$ cat config.mk
export PLATFORM = asap7
export DESIGN_NAME = scale_seq_gen
export DESIGN_NICKNAME = d
export VERILOG_FILES = /design/src/rtl/scale_seq_pkg.sv /design/src/rtl/scale_win_chan.sv /design/src/rtl/scale_seq_gen.sv
export SDC_FILE = /design/constraint.sdc
export NUM_CORES = 1
export LEC_CHECK = 0
export ABC_AREA = 0
export BUFFER_PORTS_ARGS = -buffer_cell BUFx2_ASAP7_75t_R
export CORE_AREA = 0.8 0.8 26.8 27
export CORNER = WC
export DETAILED_ROUTE_END_ITERATION = 8
export DIE_AREA = 0 0 27.6 27.8
export PLACE_DENSITY = 0.86
export SETUP_SLACK_MARGIN = 15.0
export SYNTH_ARGS = -nofsm -noshare
export SYNTH_HDL_FRONTEND = slang
export SYNTH_HIERARCHICAL = 1
export SYNTH_MINIMUM_KEEP_SIZE = 0
export SYNTH_SLANG_ARGS = --single-unit
$ cat constraint.sdc
# times in ps, capacitances in fF
create_clock -name clk_sys -period 1163 [get_ports clk_sys]
set_input_delay 58.15 -clock clk_sys [delete_from_list [all_inputs] [get_ports clk_sys]]
set_output_delay 58.15 -clock clk_sys [all_outputs]
set_load 10 [all_outputs]
$ cat src/rtl/scale_seq_pkg.sv
// Shared FSM type and register map for the NMR echo-train timing generator.
package scale_seq_pkg;

    typedef enum logic [1:0] {
        ST_IDLE = 2'd0,
        ST_ARM  = 2'd1,
        ST_RUN  = 2'd2,
        ST_DONE = 2'd3
    } seq_state_e;

    localparam int ADR_PERIOD  = 0;
    localparam int ADR_REPEAT  = 1;
    localparam int ADR_CTRL    = 2;
    localparam int ADR_CH_BASE = 4;

    localparam int CTRL_PN_ALT = 0;
    localparam int CTRL_CONT   = 1;
    localparam int CTRL_W      = 2;

endpackage

$ cat src/rtl/scale_win_chan.sv
// One timed output channel: holds the run's DELAY/WIDTH shadow and produces a registered window.
module scale_win_chan #(
    parameter int DW = 16
) (
    input  logic          clk_sys,
    input  logic          scalerst,
    input  logic          arm,
    input  logic          en,
    input  logic [DW-1:0] pc,
    input  logic [DW-1:0] dly_stage,
    input  logic [DW-1:0] wid_stage,
    output logic          win
);

    logic [DW-1:0] dly_sh_r;
    logic [DW-1:0] wid_sh_r;
    logic [DW-1:0] dly_s;
    logic [DW-1:0] wid_s;
    logic [DW:0]   end_s;
    logic          hit_s;

    // Window compare; during ARM the shadow is still loading, so use the staging values directly
    always_comb begin
        if (arm) begin
            dly_s = dly_stage;
            wid_s = wid_stage;
        end else begin
            dly_s = dly_sh_r;
            wid_s = wid_sh_r;
        end
        end_s = {1'b0, dly_s} + {1'b0, wid_s};
        hit_s = (pc >= dly_s) && ({1'b0, pc} < end_s);
    end

    // Shadow capture at ARM and registered window output
    always_ff @(posedge clk_sys or negedge scalerst) begin
        if (!scalerst) begin
            dly_sh_r <= {DW{1'b0}};
            wid_sh_r <= {DW{1'b0}};
            win      <= 1'b0;
        end else begin
            if (arm) begin
                dly_sh_r <= dly_stage;
                wid_sh_r <= wid_stage;
            end
            win <= en & hit_s;
        end
    end

endmodule

$ cat src/rtl/scale_seq_gen.sv
// N-channel pulse/acquisition timing generator: host register file, start/stop FSM,
// period and echo counters, phase alternation and per-channel window generators.
module scale_seq_gen
    import scale_seq_pkg::*;
#(
    parameter int NCH = 4,
    parameter int DW  = 16,
    parameter int AW  = 5
) (
    input  logic           clk_sys,
    input  logic           scalerst,
    input  logic           scaleload,
    input  logic [AW-1:0]  scalechoice,
    input  logic [DW-1:0]  scaledatain,
    input  logic           scalstart,
    input  logic           scalstop,
    input  logic           pn_change,
    output logic [NCH-1:0] chan_out,
    output logic           pn_out,
    output logic           period_tick,
    output logic [DW-1:0]  echo_num,
    output logic           busy,
    output logic           done,
    output logic           start_err
);

    seq_state_e        state_r;
    logic [DW-1:0]     period_st_r, repeat_st_r, period_sh_r, repeat_sh_r;
    logic [CTRL_W-1:0] ctrl_st_r, ctrl_sh_r;
    logic [DW-1:0]     dly_st_r [NCH];
    logic [DW-1:0]     wid_st_r [NCH];
    logic [DW-1:0]     pc_r, pc_nxt_s, echo_r;
    logic [DW:0]       echo_inc_s;
    logic              start_d_r, pn_init_r, pn_r, busy_r, done_r, tick_r, start_err_r;
    logic              start_edge_s, arm_s, period_end_s, finish_s, win_en_s;
    logic [NCH-1:0]    win_s;

    // Host-visible staging registers; writes are accepted in every state
    always_ff @(posedge clk_sys or negedge scalerst) begin
        if (!scalerst) begin
            period_st_r <= {DW{1'b0}};
            repeat_st_r <= {DW{1'b0}};
            ctrl_st_r   <= {CTRL_W{1'b0}};
            for (int k = 0; k < NCH; k++) begin
                dly_st_r[k] <= {DW{1'b0}};
                wid_st_r[k] <= {DW{1'b0}};
            end
        end else if (scaleload) begin
            if (scalechoice == AW'(ADR_PERIOD)) begin
                period_st_r <= scaledatain;
            end else if (scalechoice == AW'(ADR_REPEAT)) begin
                repeat_st_r <= scaledatain;
            end else if (scalechoice == AW'(ADR_CTRL)) begin
                ctrl_st_r <= scaledatain[CTRL_W-1:0];
            end else begin
                for (int k = 0; k < NCH; k++) begin
                    if (scalechoice == AW'(ADR_CH_BASE + 2 * k)) begin
                        dly_st_r[k] <= scaledatain;
                    end else if (scalechoice == AW'(ADR_CH_BASE + 2 * k + 1)) begin
                        wid_st_r[k] <= scaledatain;
                    end
                end
            end
        end
    end

    // Next-cycle counter value and whether the channel windows may be high next cycle
    always_comb begin
        start_edge_s = scalstart & ~start_d_r;
        arm_s        = (state_r == ST_ARM);
        period_end_s = (state_r == ST_RUN) && (pc_r == (period_sh_r - DW'(1)));
        echo_inc_s   = {1'b0, echo_r} + (DW+1)'(1);
        finish_s     = period_end_s && !ctrl_sh_r[CTRL_CONT] &&
                       (repeat_sh_r != {DW{1'b0}}) && (echo_inc_s == {1'b0, repeat_sh_r});
        if (arm_s || period_end_s) begin
            pc_nxt_s = {DW{1'b0}};
        end else begin
            pc_nxt_s = pc_r + DW'(1);
        end
        case (state_r)
            ST_ARM:  win_en_s = !scalstop;
            ST_RUN:  win_en_s = !scalstop && !finish_s;
            default: win_en_s = 1'b0;
        endcase
    end

    // Sequencer FSM with period/echo counters and phase logic; stop outranks period end
    always_ff @(posedge clk_sys or negedge scalerst) begin
        if (!scalerst) begin
            state_r     <= ST_IDLE;
            period_sh_r <= {DW{1'b0}};
            repeat_sh_r <= {DW{1'b0}};
            ctrl_sh_r   <= {CTRL_W{1'b0}};
            pc_r        <= {DW{1'b0}};
            echo_r      <= {DW{1'b0}};
            start_d_r   <= 1'b0;
            pn_init_r   <= 1'b0;
            pn_r        <= 1'b0;
            busy_r      <= 1'b0;
            done_r      <= 1'b0;
            tick_r      <= 1'b0;
            start_err_r <= 1'b0;
        end else begin
            start_d_r   <= scalstart;
            done_r      <= 1'b0;
            tick_r      <= 1'b0;
            start_err_r <= 1'b0;
            if (pn_change) begin
                pn_init_r <= ~pn_init_r;
            end
            case (state_r)
                ST_IDLE: begin
                    busy_r <= 1'b0;
                    if (start_edge_s) begin
                        if (period_st_r >= DW'(2)) begin
                            state_r <= ST_ARM;
                            busy_r  <= 1'b1;
                        end else begin
                            start_err_r <= 1'b1;
                        end
                    end
                end
                ST_ARM: begin
                    if (scalstop) begin
                        state_r <= ST_IDLE;
                        busy_r  <= 1'b0;
                        pn_r    <= 1'b0;
                        echo_r  <= {DW{1'b0}};
                    end else begin
                        period_sh_r <= period_st_r;
                        repeat_sh_r <= repeat_st_r;
                        ctrl_sh_r   <= ctrl_st_r;
                        pc_r        <= {DW{1'b0}};
                        echo_r      <= {DW{1'b0}};
                        pn_r        <= pn_init_r;
                        state_r     <= ST_RUN;
                    end
                end
                ST_RUN: begin
                    if (scalstop) begin
                        state_r <= ST_IDLE;
                        busy_r  <= 1'b0;
                        pn_r    <= 1'b0;
                        echo_r  <= {DW{1'b0}};
                    end else begin
                        pc_r   <= pc_nxt_s;
                        tick_r <= (pc_nxt_s == (period_sh_r - DW'(1)));
                        if (period_end_s) begin
                            if (echo_r != {DW{1'b1}}) begin
                                echo_r <= echo_r + DW'(1);
                            end
                            if (ctrl_sh_r[CTRL_PN_ALT]) begin
                                pn_r <= ~pn_r;
                            end
                            if (finish_s) begin
                                state_r <= ST_DONE;
                                busy_r  <= 1'b0;
                                done_r  <= 1'b1;
                            end
                        end
                    end
                end
                ST_DONE: begin
                    state_r <= ST_IDLE;
                    busy_r  <= 1'b0;
                end
                default: begin
                    state_r <= ST_IDLE;
                    busy_r  <= 1'b0;
                end
            endcase
        end
    end

    for (genvar k = 0; k < NCH; k++) begin : g_chan
        scale_win_chan #(.DW(DW)) u_win (
            .clk_sys   (clk_sys),
            .scalerst  (scalerst),
            .arm       (arm_s),
            .en        (win_en_s),
            .pc        (pc_nxt_s),
            .dly_stage (dly_st_r[k]),
            .wid_stage (wid_st_r[k]),
            .win       (win_s[k])
        );
    end

    assign chan_out    = win_s;
    assign pn_out      = pn_r;
    assign period_tick = tick_r;
    assign echo_num    = echo_r;
    assign busy        = busy_r;
    assign done        = done_r;
    assign start_err   = start_err_r;

endmodule

==> metrics.txt, run 1 <==
Pre-antenna DRT Iters 5; # clock sinks 369; Tightest Hold Check Type in2async; YS warnings 36; pwr/cell area 2960 nW/µm²; post-synthesis cell area 387 µm²; Area after DPL 401 µm²; Worst-Skew Late Latency 137 ps; sequential share of the synthesized area 0.361; Non-Filler Instances 3471; Yosys cell types 62; GRT Util Overall 0.116; Final GP Congestion 0.594; via/cell ratio 7.59; post-placement setup slack 17.4 ps; minimum clock period 1126 ps; clk_skew 15.2 ps; worst setup path category reg2reg; DP HPWL 5.55 mm; largest fanout on the critical path 11; Die Width 27.6 µm; total wire length 7.50 mm; nets 3243; outcome finished clean; placed cells 3394; Site Rows 97; static leakage 4.20 µW; ANT cells 0; post-route ant nets 0; Worst Setup End Kind flip-flop; arrival time worst endpoint 1221 ps; initial drt markers 856; Max-Cap Viols 0; IO Port Bufs 51; cell area after layout 413 µm²; Yosys reg bits 369; drt wl/cell 2.16 µm; fin crit share 0.968; clk root buf BUFx8; # setup viols final 0; f_max 888 MHz; M2 Wirelength 2.51 mm; Worst Setup Slack, final 37.1 ps; syn avg cell area 0.135 µm²; RSZ-0062 raised after global routing false; fin util 0.607; H-tree levels 1; fraction of layout cells with a size suffix above 1 0.298; worst path bufs/invs 3; Clock Tree Buf Depth 3; slowest stage delay, CP 121 ps; Setup crit start kind flip-flop; Final Hold Vio Count 0; Die H 27.8 µm; via count 26400; CTS Buf Count 22; first-pass GRT wire length 11.8 mm; clock slew at reported path FFs 24 ps; TritonCTS clock tree done; Post-Route Setup TNS 0 ps; core box area 680 µm²; layout overhead on the synthesized area 6.62%; Crit-path slowest cell DFFASRHQNx1; Slew @ Worst Pin 263 ps; Max Slew Vio Count 0; most frequent cells in the layout 369 x DFFASRHQNx1, 369 x TIEHIx1, 328 x INVx1, 232 x AO21x1, 218 x NAND2x1; Syn Inst Count 2869; Critical Path, Cell by Cell NAND2x2, INVx6, INVx11, OR2x2, AND4x2, INVx1, FAx1, NOR3x1, OR4x1, OA31x2, AO221x1, AND2x2, OR5x1, OA211x2, OA211x2, AOI211x1, OA31x2, MAJx2, AO21x1, AND5x2; die area 767 µm²; M4 wire len 904 µm; peak supply drop 1.39 mV; GRT overflow 0; DRC 0; Starting Density 0.569; Critical Path RT 1258 ps; max-slew headroom at the worst pin 0.179; largest net degree at the start of global routing 81; number of global-route vias before repair 23500; CP delay by family, top simple AND/OR/NAND/NOR gates; wire length on M3 3.90 mm; I/O Pins 52
==> path summary, 6_finish.rpt <==
kind                                          start                            end  cells past startpoint  slack (ps)
setup / recovery             state_r[1]$_DFFE_PN0P_  g_chan[2].u_win/win$_DFF_PN0_                     20          37
hold / removal                             scalerst       wid_st_r[43]$_DFFE_PN0P_                      3           2
setup reg to reg             state_r[1]$_DFFE_PN0P_  g_chan[2].u_win/win$_DFF_PN0_                     20          37
hold reg to reg            ctrl_sh_r[1]$_DFFE_PN0P_       ctrl_sh_r[1]$_DFFE_PN0P_                      1          90
max in group asynchronous                  scalerst       echo_num[11]$_DFFE_PN0P_                      4         948
min in group clk_sys                 scaledatain[1]       wid_st_r[49]$_DFFE_PN0P_                      3          10
==> layer usage <==
metal	vias up	share of wire	global-route usage
M7	-	0	0
M6	0	0	0
M5	0	0.024	0.0184
M4	110	0.12	0.0135
M3	1708	0.52	0.252
M2	14600	0.34	0.280
M1	9893	-	-
==> layout make-up <==
| type | count | area [µm²] |
|---|---|---|
| clock inverter | 8 | 0.685 |
| tie | 369 | 16.1 |
| inverter | 345 | 15.9 |
| clock buffer | 32 | 8.40 |
| timing repair buffer | 139 | 10.9 |
| timing repair inverter | 1 | 0.0875 |
| sequential | 369 | 140 |
| fill | 3361 | 268 |
| tap | 243 | 7.09 |
| multi-input combinational | 1965 | 214 |
==> worst reg2reg max path: stages (launching register included) <==
cell and delay (ps):
DFFASRHQNx1 121, NAND2x2 53, INVx6 37, INVx11 31, OR2x2 39, AND4x2 60
INVx1 21, FAx1 80, NOR3x1 56, OR4x1 66, OA31x2 45, AO221x1 57
AND2x2 38, OR5x1 66, OA211x2 54, OA211x2 58, AOI211x1 33, OA31x2 48
MAJx2 35, AO21x1 32, AND5x2 58
==> report_power, final <==
group,internal (µW),switching [µW]
Clock,121,105
Combinational,301,281
Sequential,357,53.2
Total,778,439
==> timing repair <==
item,4_1_cts,5_1_grt
endpoints found under the hold margin,239,0
setup endpoints to repair,1,3
setup buffers,1,9
pin swaps,1,4
hold buffers,25,0
cloned,0,2
==> state kept, by name, summed over array words and instances, names as in the netlist, 4 cells and up <==
register,count
repeat_st_r,16
pc_r,16
period_sh_r,16
period_st_r,16
wid_st_r,64
g_chan.u_win/win,4
g_chan.u_win/dly_sh_r,64
echo_num,16
repeat_sh_r,16
g_chan.u_win/wid_sh_r,64
dly_st_r,64
==> Yosys cell counts, drive strengths merged <==
| cell | n | area share |
|---|---|---|
| NOR2 | 203 | 0.046 |
| AO21 | 238 | 0.054 |
| OA211 | 46 | 0.014 |
| NAND2 | 224 | 0.051 |
| XOR2 | 72 | 0.030 |
| AND5 | 19 | 0.0075 |
| OA222 | 1 | 0.00045 |
| INV | 345 | 0.041 |
| NOR3 | 12 | 0.0050 |
| AO221 | 22 | 0.0083 |
| AOI211 | 13 | 0.0059 |
| OR3 | 86 | 0.019 |
| OR2 | 65 | 0.015 |
| OA31 | 9 | 0.0051 |
| OR5 | 10 | 0.0030 |
| AO222 | 1 | 0.00045 |
| AOI21 | 57 | 0.017 |
| BUF | 186 | 0.047 |
| AO22 | 27 | 0.0093 |
| AO211 | 5 | 0.0030 |
| AND4 | 61 | 0.016 |
| AOI22 | 8 | 0.0030 |
| TIEHI | 5 | 0.00056 |
| OA22 | 14 | 0.0053 |
| AND3 | 107 | 0.024 |
| OA21 | 145 | 0.038 |
| MAJ | 81 | 0.027 |
| AO32 | 25 | 0.0076 |
| DFFASRHQN | 369 | 0.36 |
| FA | 4 | 0.0021 |
| OR4 | 38 | 0.010 |
| AOI221 | 3 | 0.0016 |
| NAND3 | 6 | 0.0025 |
| OAI21 | 57 | 0.017 |
| AND2 | 145 | 0.033 |
| AO31 | 7 | 0.0042 |
| OAI22 | 7 | 0.0026 |
| XNOR2 | 146 | 0.061 |
==> stage by stage <==
step | hold WS (ps) | power, µW
6_report | 2.13 | 1220
5_1_grt | 3.42 | 1260
4_1_cts | 1.12 | 1220
3_5_place_dp | 69.5 | 992
3_3_place_gp | 68.8 | 985
2_1_floorplan | 29.9 | 947
==> cells by family (layout without fill, tap and decap cells) <==
family,count (synthesis),in the layout,synth area share
DFF,369,369,0.361
buffers and inverters,531,525,0.0879
xor gates and xnor gates,218,218,0.0905
adders and majority gates,85,85,0.0296
other,5,369,0.000565
and+or+nand+nor,976,977,0.233
AOI/OAI and AO/OA,685,685,0.197
Power figures use the tool's default switching activity.
==> inputs of run 2 (changes only) <==
--- a/config.mk
+++ b/config.mk
@@ -7,10 +7,12 @@
 export LEC_CHECK = 0
 export ABC_AREA = 0
 export BUFFER_PORTS_ARGS = -buffer_cell BUFx2_ASAP7_75t_R
-export CORE_AREA = 0.8 0.8 26.8 27
+export CAP_MARGIN = 40
+export CORE_AREA = 1 1 27 27.2
 export CORNER = WC
 export DETAILED_ROUTE_END_ITERATION = 8
-export DIE_AREA = 0 0 27.6 27.8
+export DIE_AREA = 0 0 28 28.2
+export HOLD_SLACK_MARGIN = 3.0
 export PLACE_DENSITY = 0.86
 export SETUP_SLACK_MARGIN = 15.0
 export SYNTH_ARGS = -nofsm -noshare
==> metrics.txt, run 2 (synthesized netlist as in run 1, its figures left out) <==
outcome finished with violations; failing checks hold timing; uppermost layer routed M5; drt wl/cell 2.18 µm; clk_skew 16.6 ps; fin crit share 0.968; pwr/cell area 2960 nW/µm²; Worst-Skew Late Latency 138 ps; clk root buf BUFx8; peak supply drop 1.40 mV; largest net degree at the start of global routing 81; Power, Total 1220 µW; wire length on M3 3.94 mm; Final Hold Vio Count 1; Max-Cap Viols 0; number of global-route vias before repair 23300; IO Port Bufs 51; via count 26200; placed cells 3388; Final GP Congestion 0.605; fillers 3348; most frequent cells in the layout 369 x DFFASRHQNx1, 369 x TIEHIx1, 328 x INVx1, 232 x AO21x1, 218 x NAND2x1; RSZ-0062 raised after global routing true; Site Rows 96; H-tree levels 1; first-pass GRT wire length 12.0 mm; static leakage 4.18 µW; Tightest Hold Check Type in2async; Worst Setup End Kind flip-flop; via/cell ratio 7.59; hold_ws -0.227 ps; clock slew at reported path FFs 24 ps; I/O Pins 52; f_max 888 MHz; GRT overflow 0; minimum clock period 1126 ps; Non-Filler Instances 3459; # setup viols final 0; cell area after layout 412 µm²; Slew @ Worst Pin 262 ps; Max Slew Vio Count 0; fraction of layout cells with a size suffix above 1 0.296; M4 wire len 961 µm; Pre-antenna DRT Iters 4; Setup crit start kind flip-flop; Clock Tree Buf Depth 3; DP HPWL 5.58 mm; M2 Wirelength 2.49 mm; initial drt markers 652; die area 790 µm²; arrival time worst endpoint 1221 ps; Area after DPL 400 µm²; max-slew headroom at the worst pin 0.182; largest fanout on the critical path 33; Starting Density 0.575; Die H 28.2 µm; total wire length 7.55 mm; post-route ant nets 0; CTS Buf Count 22; Critical Path RT 1258 ps; # clock sinks 369; Post-Route Setup TNS 0 ps; TritonCTS clock tree done; Die Width 28 µm; ANT cells 0; nets 3234; worst setup path category reg2reg; GRT Util Overall 0.114; core box area 673 µm²; DRC 0; layout overhead on the synthesized area 6.36%
[run 2: cell types whose count changed in the layout (fill, tap and decap cells not counted), sizes merged]
| cell | before | now |
|---|---|---|
| AND4 | 62 | 61 |
| BUF | 171 | 165 |
| INV | 354 | 351 |
[run 2: final timing paths]
check                      slack, ps                            end  depth (start not counted)                      from
setup / recovery                  37  g_chan[2].u_win/win$_DFF_PN0_                         20    state_r[1]$_DFFE_PN0P_
hold / removal                  -0.2       wid_st_r[30]$_DFFE_PN0P_                          3                  scalerst
setup reg to reg                  37  g_chan[2].u_win/win$_DFF_PN0_                         20    state_r[1]$_DFFE_PN0P_
hold reg to reg                   91       ctrl_sh_r[1]$_DFFE_PN0P_                          1  ctrl_sh_r[1]$_DFFE_PN0P_
max in group asynchronous        928     period_st_r[3]$_DFFE_PN0P_                          4                  scalerst
min in group clk_sys              11       wid_st_r[59]$_DFFE_PN0P_                          3           scaledatain[11]
[run 2: through the flow]
step | setup slack [ps] | hold slack [ps] | utilization
floorplan | 12.7 | 29.9 | -
finish | 37.3 | -0.227 | 0.612
global route | 9.52 | 4.19 | 0.612
CTS | 20.3 | 3.45 | 0.611
detailed placement | 33.8 | 69.6 | 0.595
global placement | 44.7 | 68.9 | 0.595
[run 2: power breakdown]
part	total (µW)	switching, µW	internal [µW]	leakage [µW]
combinational	586	282	300	3.02
clock	222	104	118	0.185
sequential	411	53.4	357	0.976
total	1220	440	775	4.18
[run 2: routing by layer]
metal  vias up  global-route usage
M1        9874                   -
M4         114              0.0159
M7           -                   0
M2       14500               0.272
M5           0              0.0161
M3        1742               0.248
M6           0                   0
[run 2: cell type report]
type                    count  area, µm²  area share
tie cells                 369       16.1      0.0392
inverters                 345       15.9      0.0385
flip-flops and latches    369        140       0.340
clock inverters             6      0.539     0.00131
well taps                 241       7.03      0.0171
repair buffers            132       10.5      0.0255
clock buffers              33       8.30      0.0201
multi-input cells        1964        213       0.518
[run 2: what timing repair did]
action,in CTS,in global routing
setup buffers,0,6
hold buffers,26,0
hold endpoints to repair,235,0
setup endpoints to repair,0,3
[run 2: critical path, cell delays in order (launching register included)]
cell and delay, ps:
DFFASRHQNx1 117, NAND2x2 41, INVx6 32, INVx11 46, OR2x2 48, AND4x1 59
INVx1 24, FAx1 73, NOR3x1 38, OR4x1 64, OA31x2 45, AO221x1 55
AND2x2 37, OR5x1 66, OA211x2 55, OA211x2 57, AOI211x1 32, OA31x2 47
MAJx2 35, AO21x1 31, AND5x2 57
==> inputs of run 3 (changes only) <==
--- a/config.mk
+++ b/config.mk
@@ -8,15 +8,13 @@
 export ABC_AREA = 0
 export BUFFER_PORTS_ARGS = -buffer_cell BUFx2_ASAP7_75t_R
 export CAP_MARGIN = 40
-export CORE_AREA = 1 1 27 27.2
+export CORE_AREA = 1 1 26.1 26.3
 export CORNER = WC
 export DETAILED_ROUTE_END_ITERATION = 8
-export DIE_AREA = 0 0 28 28.2
+export DIE_AREA = 0 0 27.1 27.3
 export HOLD_SLACK_MARGIN = 3.0
-export PLACE_DENSITY = 0.86
+export PLACE_DENSITY = 0.85
 export SETUP_SLACK_MARGIN = 15.0
 export SYNTH_ARGS = -nofsm -noshare
 export SYNTH_HDL_FRONTEND = slang
-export SYNTH_HIERARCHICAL = 1
-export SYNTH_MINIMUM_KEEP_SIZE = 0
 export SYNTH_SLANG_ARGS = --single-unit
==> metrics.txt, run 3 <==
Clock Tree Buf Depth 3; Setup crit start kind flip-flop; YS warnings 1; GRT Util Overall 0.128; Tightest Hold Check Type in2reg; IO Port Bufs 51; Post-Route Setup TNS 0 ps; clk root buf BUFx8; fraction of layout cells with a size suffix above 1 0.280; outcome finished clean; GRT overflow 0; syn avg cell area 0.144 µm²; most instantiated cells after synthesis 369 x DFFASRHQNx1, 266 x AO21x1, 206 x XNOR2x2; via/cell ratio 8.39; post-placement setup slack 62.3 ps; clock power share 0.129; via count 25100; Die H 27.3 µm; Net Switching 667 µW; peak supply drop 1.70 mV; number of global-route vias before repair 22000; Worst-Skew Late Latency 143 ps; Critical Path, Cell by Cell INVx5, NAND2x2, BUFx3, BUFx6f, AO21x1, INVx1, OR4x1, AO21x1, AND5x1, OA31x2, OA21x2, XNOR2x2, XNOR2x2, AO221x1, OR4x1, OA33x2, AND3x1; total wire length 7.99 mm; largest net degree at the start of global routing 90; TritonCTS clock tree done; nets 2826; # clock sinks 369; fillers 2843; fin util 0.604; Worst Setup Slack, final 54.7 ps; fin crit share 0.953; sequential cell area 140 µm²; initial drt markers 583; Final Hold Vio Count 0; share of the synthesized area in the top cell type 0.395; Power, Total 1730 µW; worst setup path category reg2reg; ANT cells 0; largest fanout on the critical path 52; Max Slew Vio Count 0; combinational power share 0.590; Worst Setup End Kind flip-flop; Synth area leaders DFFASRHQNx1 40%, XNOR2x2 9.3%, AO21x1 6.6%, AND3x1 4.7%, NOR2x1 4.1%; slowest stage delay, CP 110 ps; Starting Density 0.562; area of the multi-input gates 192 µm²; Site Rows 93; Sw Ratio 0.386; Final GP Congestion 0.644; post-synthesis cell area 354 µm²; RSZ-0062 raised after global routing false; # setup viols final 0; Yosys reg bits 369; clk_skew 18.4 ps; most common cell in the netlist DFFASRHQNx1; Pre-antenna DRT Iters 4; DRC 0; most frequent cells in the layout 369 x DFFASRHQNx1, 369 x TIEHIx1, 266 x AO21x1, 206 x XNOR2x2, 190 x AND3x1; f_max 902 MHz; Synth area leader DFFASRHQNx1; CTS Buf Count 22; register share of total power 0.282; core box area 629 µm²; H-tree levels 1; ys flop type DFFASRHQNx1; first-pass GRT wire length 12.2 mm; Die Width 27.1 µm; sequential share of the synthesized area 0.395; DP HPWL 5.58 mm; Slew @ Worst Pin 266 ps; pwr/cell area 4550 nW/µm²; minimum clock period 1108 ps; max-slew headroom at the worst pin 0.170; static leakage 3.67 µW; die area 740 µm²; hold_ws 9.36 ps; drt wl/cell 2.67 µm; Yosys cell types 53; setup bufs post-CTS 0; layout overhead on the synthesized area 7.45%; clock slew at reported path FFs 27 ps; arrival time worst endpoint 1233 ps; Crit-path slowest cell DFFASRHQNx1; Max-Cap Viols 0; Syn Inst Count 2463; post-route ant nets 0; Critical Path RT 1288 ps; ys async rst share 1.00; Int Pwr 1060 µW; I/O Pins 52
run 3: changes by cell type in the layout (fill, tap and decap cells not counted), moves of 35 or more:
cell,delta
XOR2x2,-37
AND2x2,-75
INVx1,-153
XNOR2x2,+63
NOR2x1,-35
OA21x2,-40
NAND2x1,-94
AND3x1,+83
run 3: kinds of logic (layout without fill, tap and decap cells):
| kind of cell | after synthesis | count (layout) | synth area share |
|---|---|---|---|
| AO/OA/AOI/OAI | 640 | 640 | 0.199 |
| XOR/XNOR | 246 | 246 | 0.112 |
| adder cells (fa/ha/maj) | 93 | 93 | 0.0359 |
| buffers and inverters | 355 | 331 | 0.0603 |
| flip-flops | 369 | 369 | 0.395 |
| other | 1 | 369 | 0.000124 |
| AND/OR/NAND/NOR | 759 | 759 | 0.197 |
run 3: path summary, 6_finish.rpt:
check | slack (ps) | start | to | cells past startpoint
setup / recovery | 55 | state_r[0]$_DFFE_PN0P_ | g_chan[3].u_win.win$_DFF_PN0_ | 17
hold / removal | 9 | scaledatain[1] | dly_st_r[33]$_DFFE_PN0P_ | 3
setup reg to reg | 55 | state_r[0]$_DFFE_PN0P_ | g_chan[3].u_win.win$_DFF_PN0_ | 17
hold reg to reg | 87 | g_chan[0].u_win.dly_sh_r[1]$_DFF_PN0_ | g_chan[0].u_win.dly_sh_r[1]$_DFF_PN0_ | 1
max in group asynchronous | 897 | scalerst | g_chan[1].u_win.dly_sh_r[0]$_DFF_PN0_ | 5
min in group asynchronous | 15 | scalerst | g_chan[2].u_win.dly_sh_r[11]$_DFF_PN0_ | 4
run 3: final cells by class:
type / count / area share
well taps: 186 / 0.0143
clock buffers: 26 / 0.0195
clock inverters: 13 / 0.00453
tie cells: 369 / 0.0425
flip-flops and latches: 369 / 0.368
inverters: 177 / 0.0206
repair buffers: 115 / 0.0243
multi-input cells: 1738 / 0.506
run 3: repair_timing:
item | in CTS | in global routing
endpoints found under the hold margin | 231 | 0
setup endpoints to repair | 0 | 1
hold buffers | 30 | 0
run 3: power by group through the flow:
stage               logic, µW  clock network (µW)  registers [µW]
finish                   1020                 223             487
global route             1060                 230             492
CTS                      1010                 221             486
detailed placement       1000                   0             491
global placement          986                   0             489
floorplan                 935                   0             473
run 3: stage by stage:
step | instance area [µm²] | cells
finish | 380 | 2993
global route | 380 | 2993
CTS | 380 | 2993
detailed placement | 369 | 2924
global placement | 368 | 2923
floorplan | 371 | 2831
run 3: critical path: cells and delay by family, from the launching register on:
family / cells / cell delay [ps]
flip-flops: 1 / 110
AND/OR/NAND/NOR: 5 / 285
AO/OA/AOI/OAI: 6 / 308
buffers and inverters: 4 / 265
XOR/XNOR: 2 / 102
run 3: per-layer routing:
layer | vias up | part of all wire | global-route usage | wire, µm
M1 | 8706 | - | - | -
M2 | 14000 | 0.31 | 0.300 | 2480
M3 | 2231 | 0.51 | 0.272 | 4070
M4 | 168 | 0.16 | 0.0298 | 1250
M5 | 0 | 0.024 | 0.0226 | 193
M6 | 0 | 0 | 0 | 0
M7 | - | 0 | 0 | 0
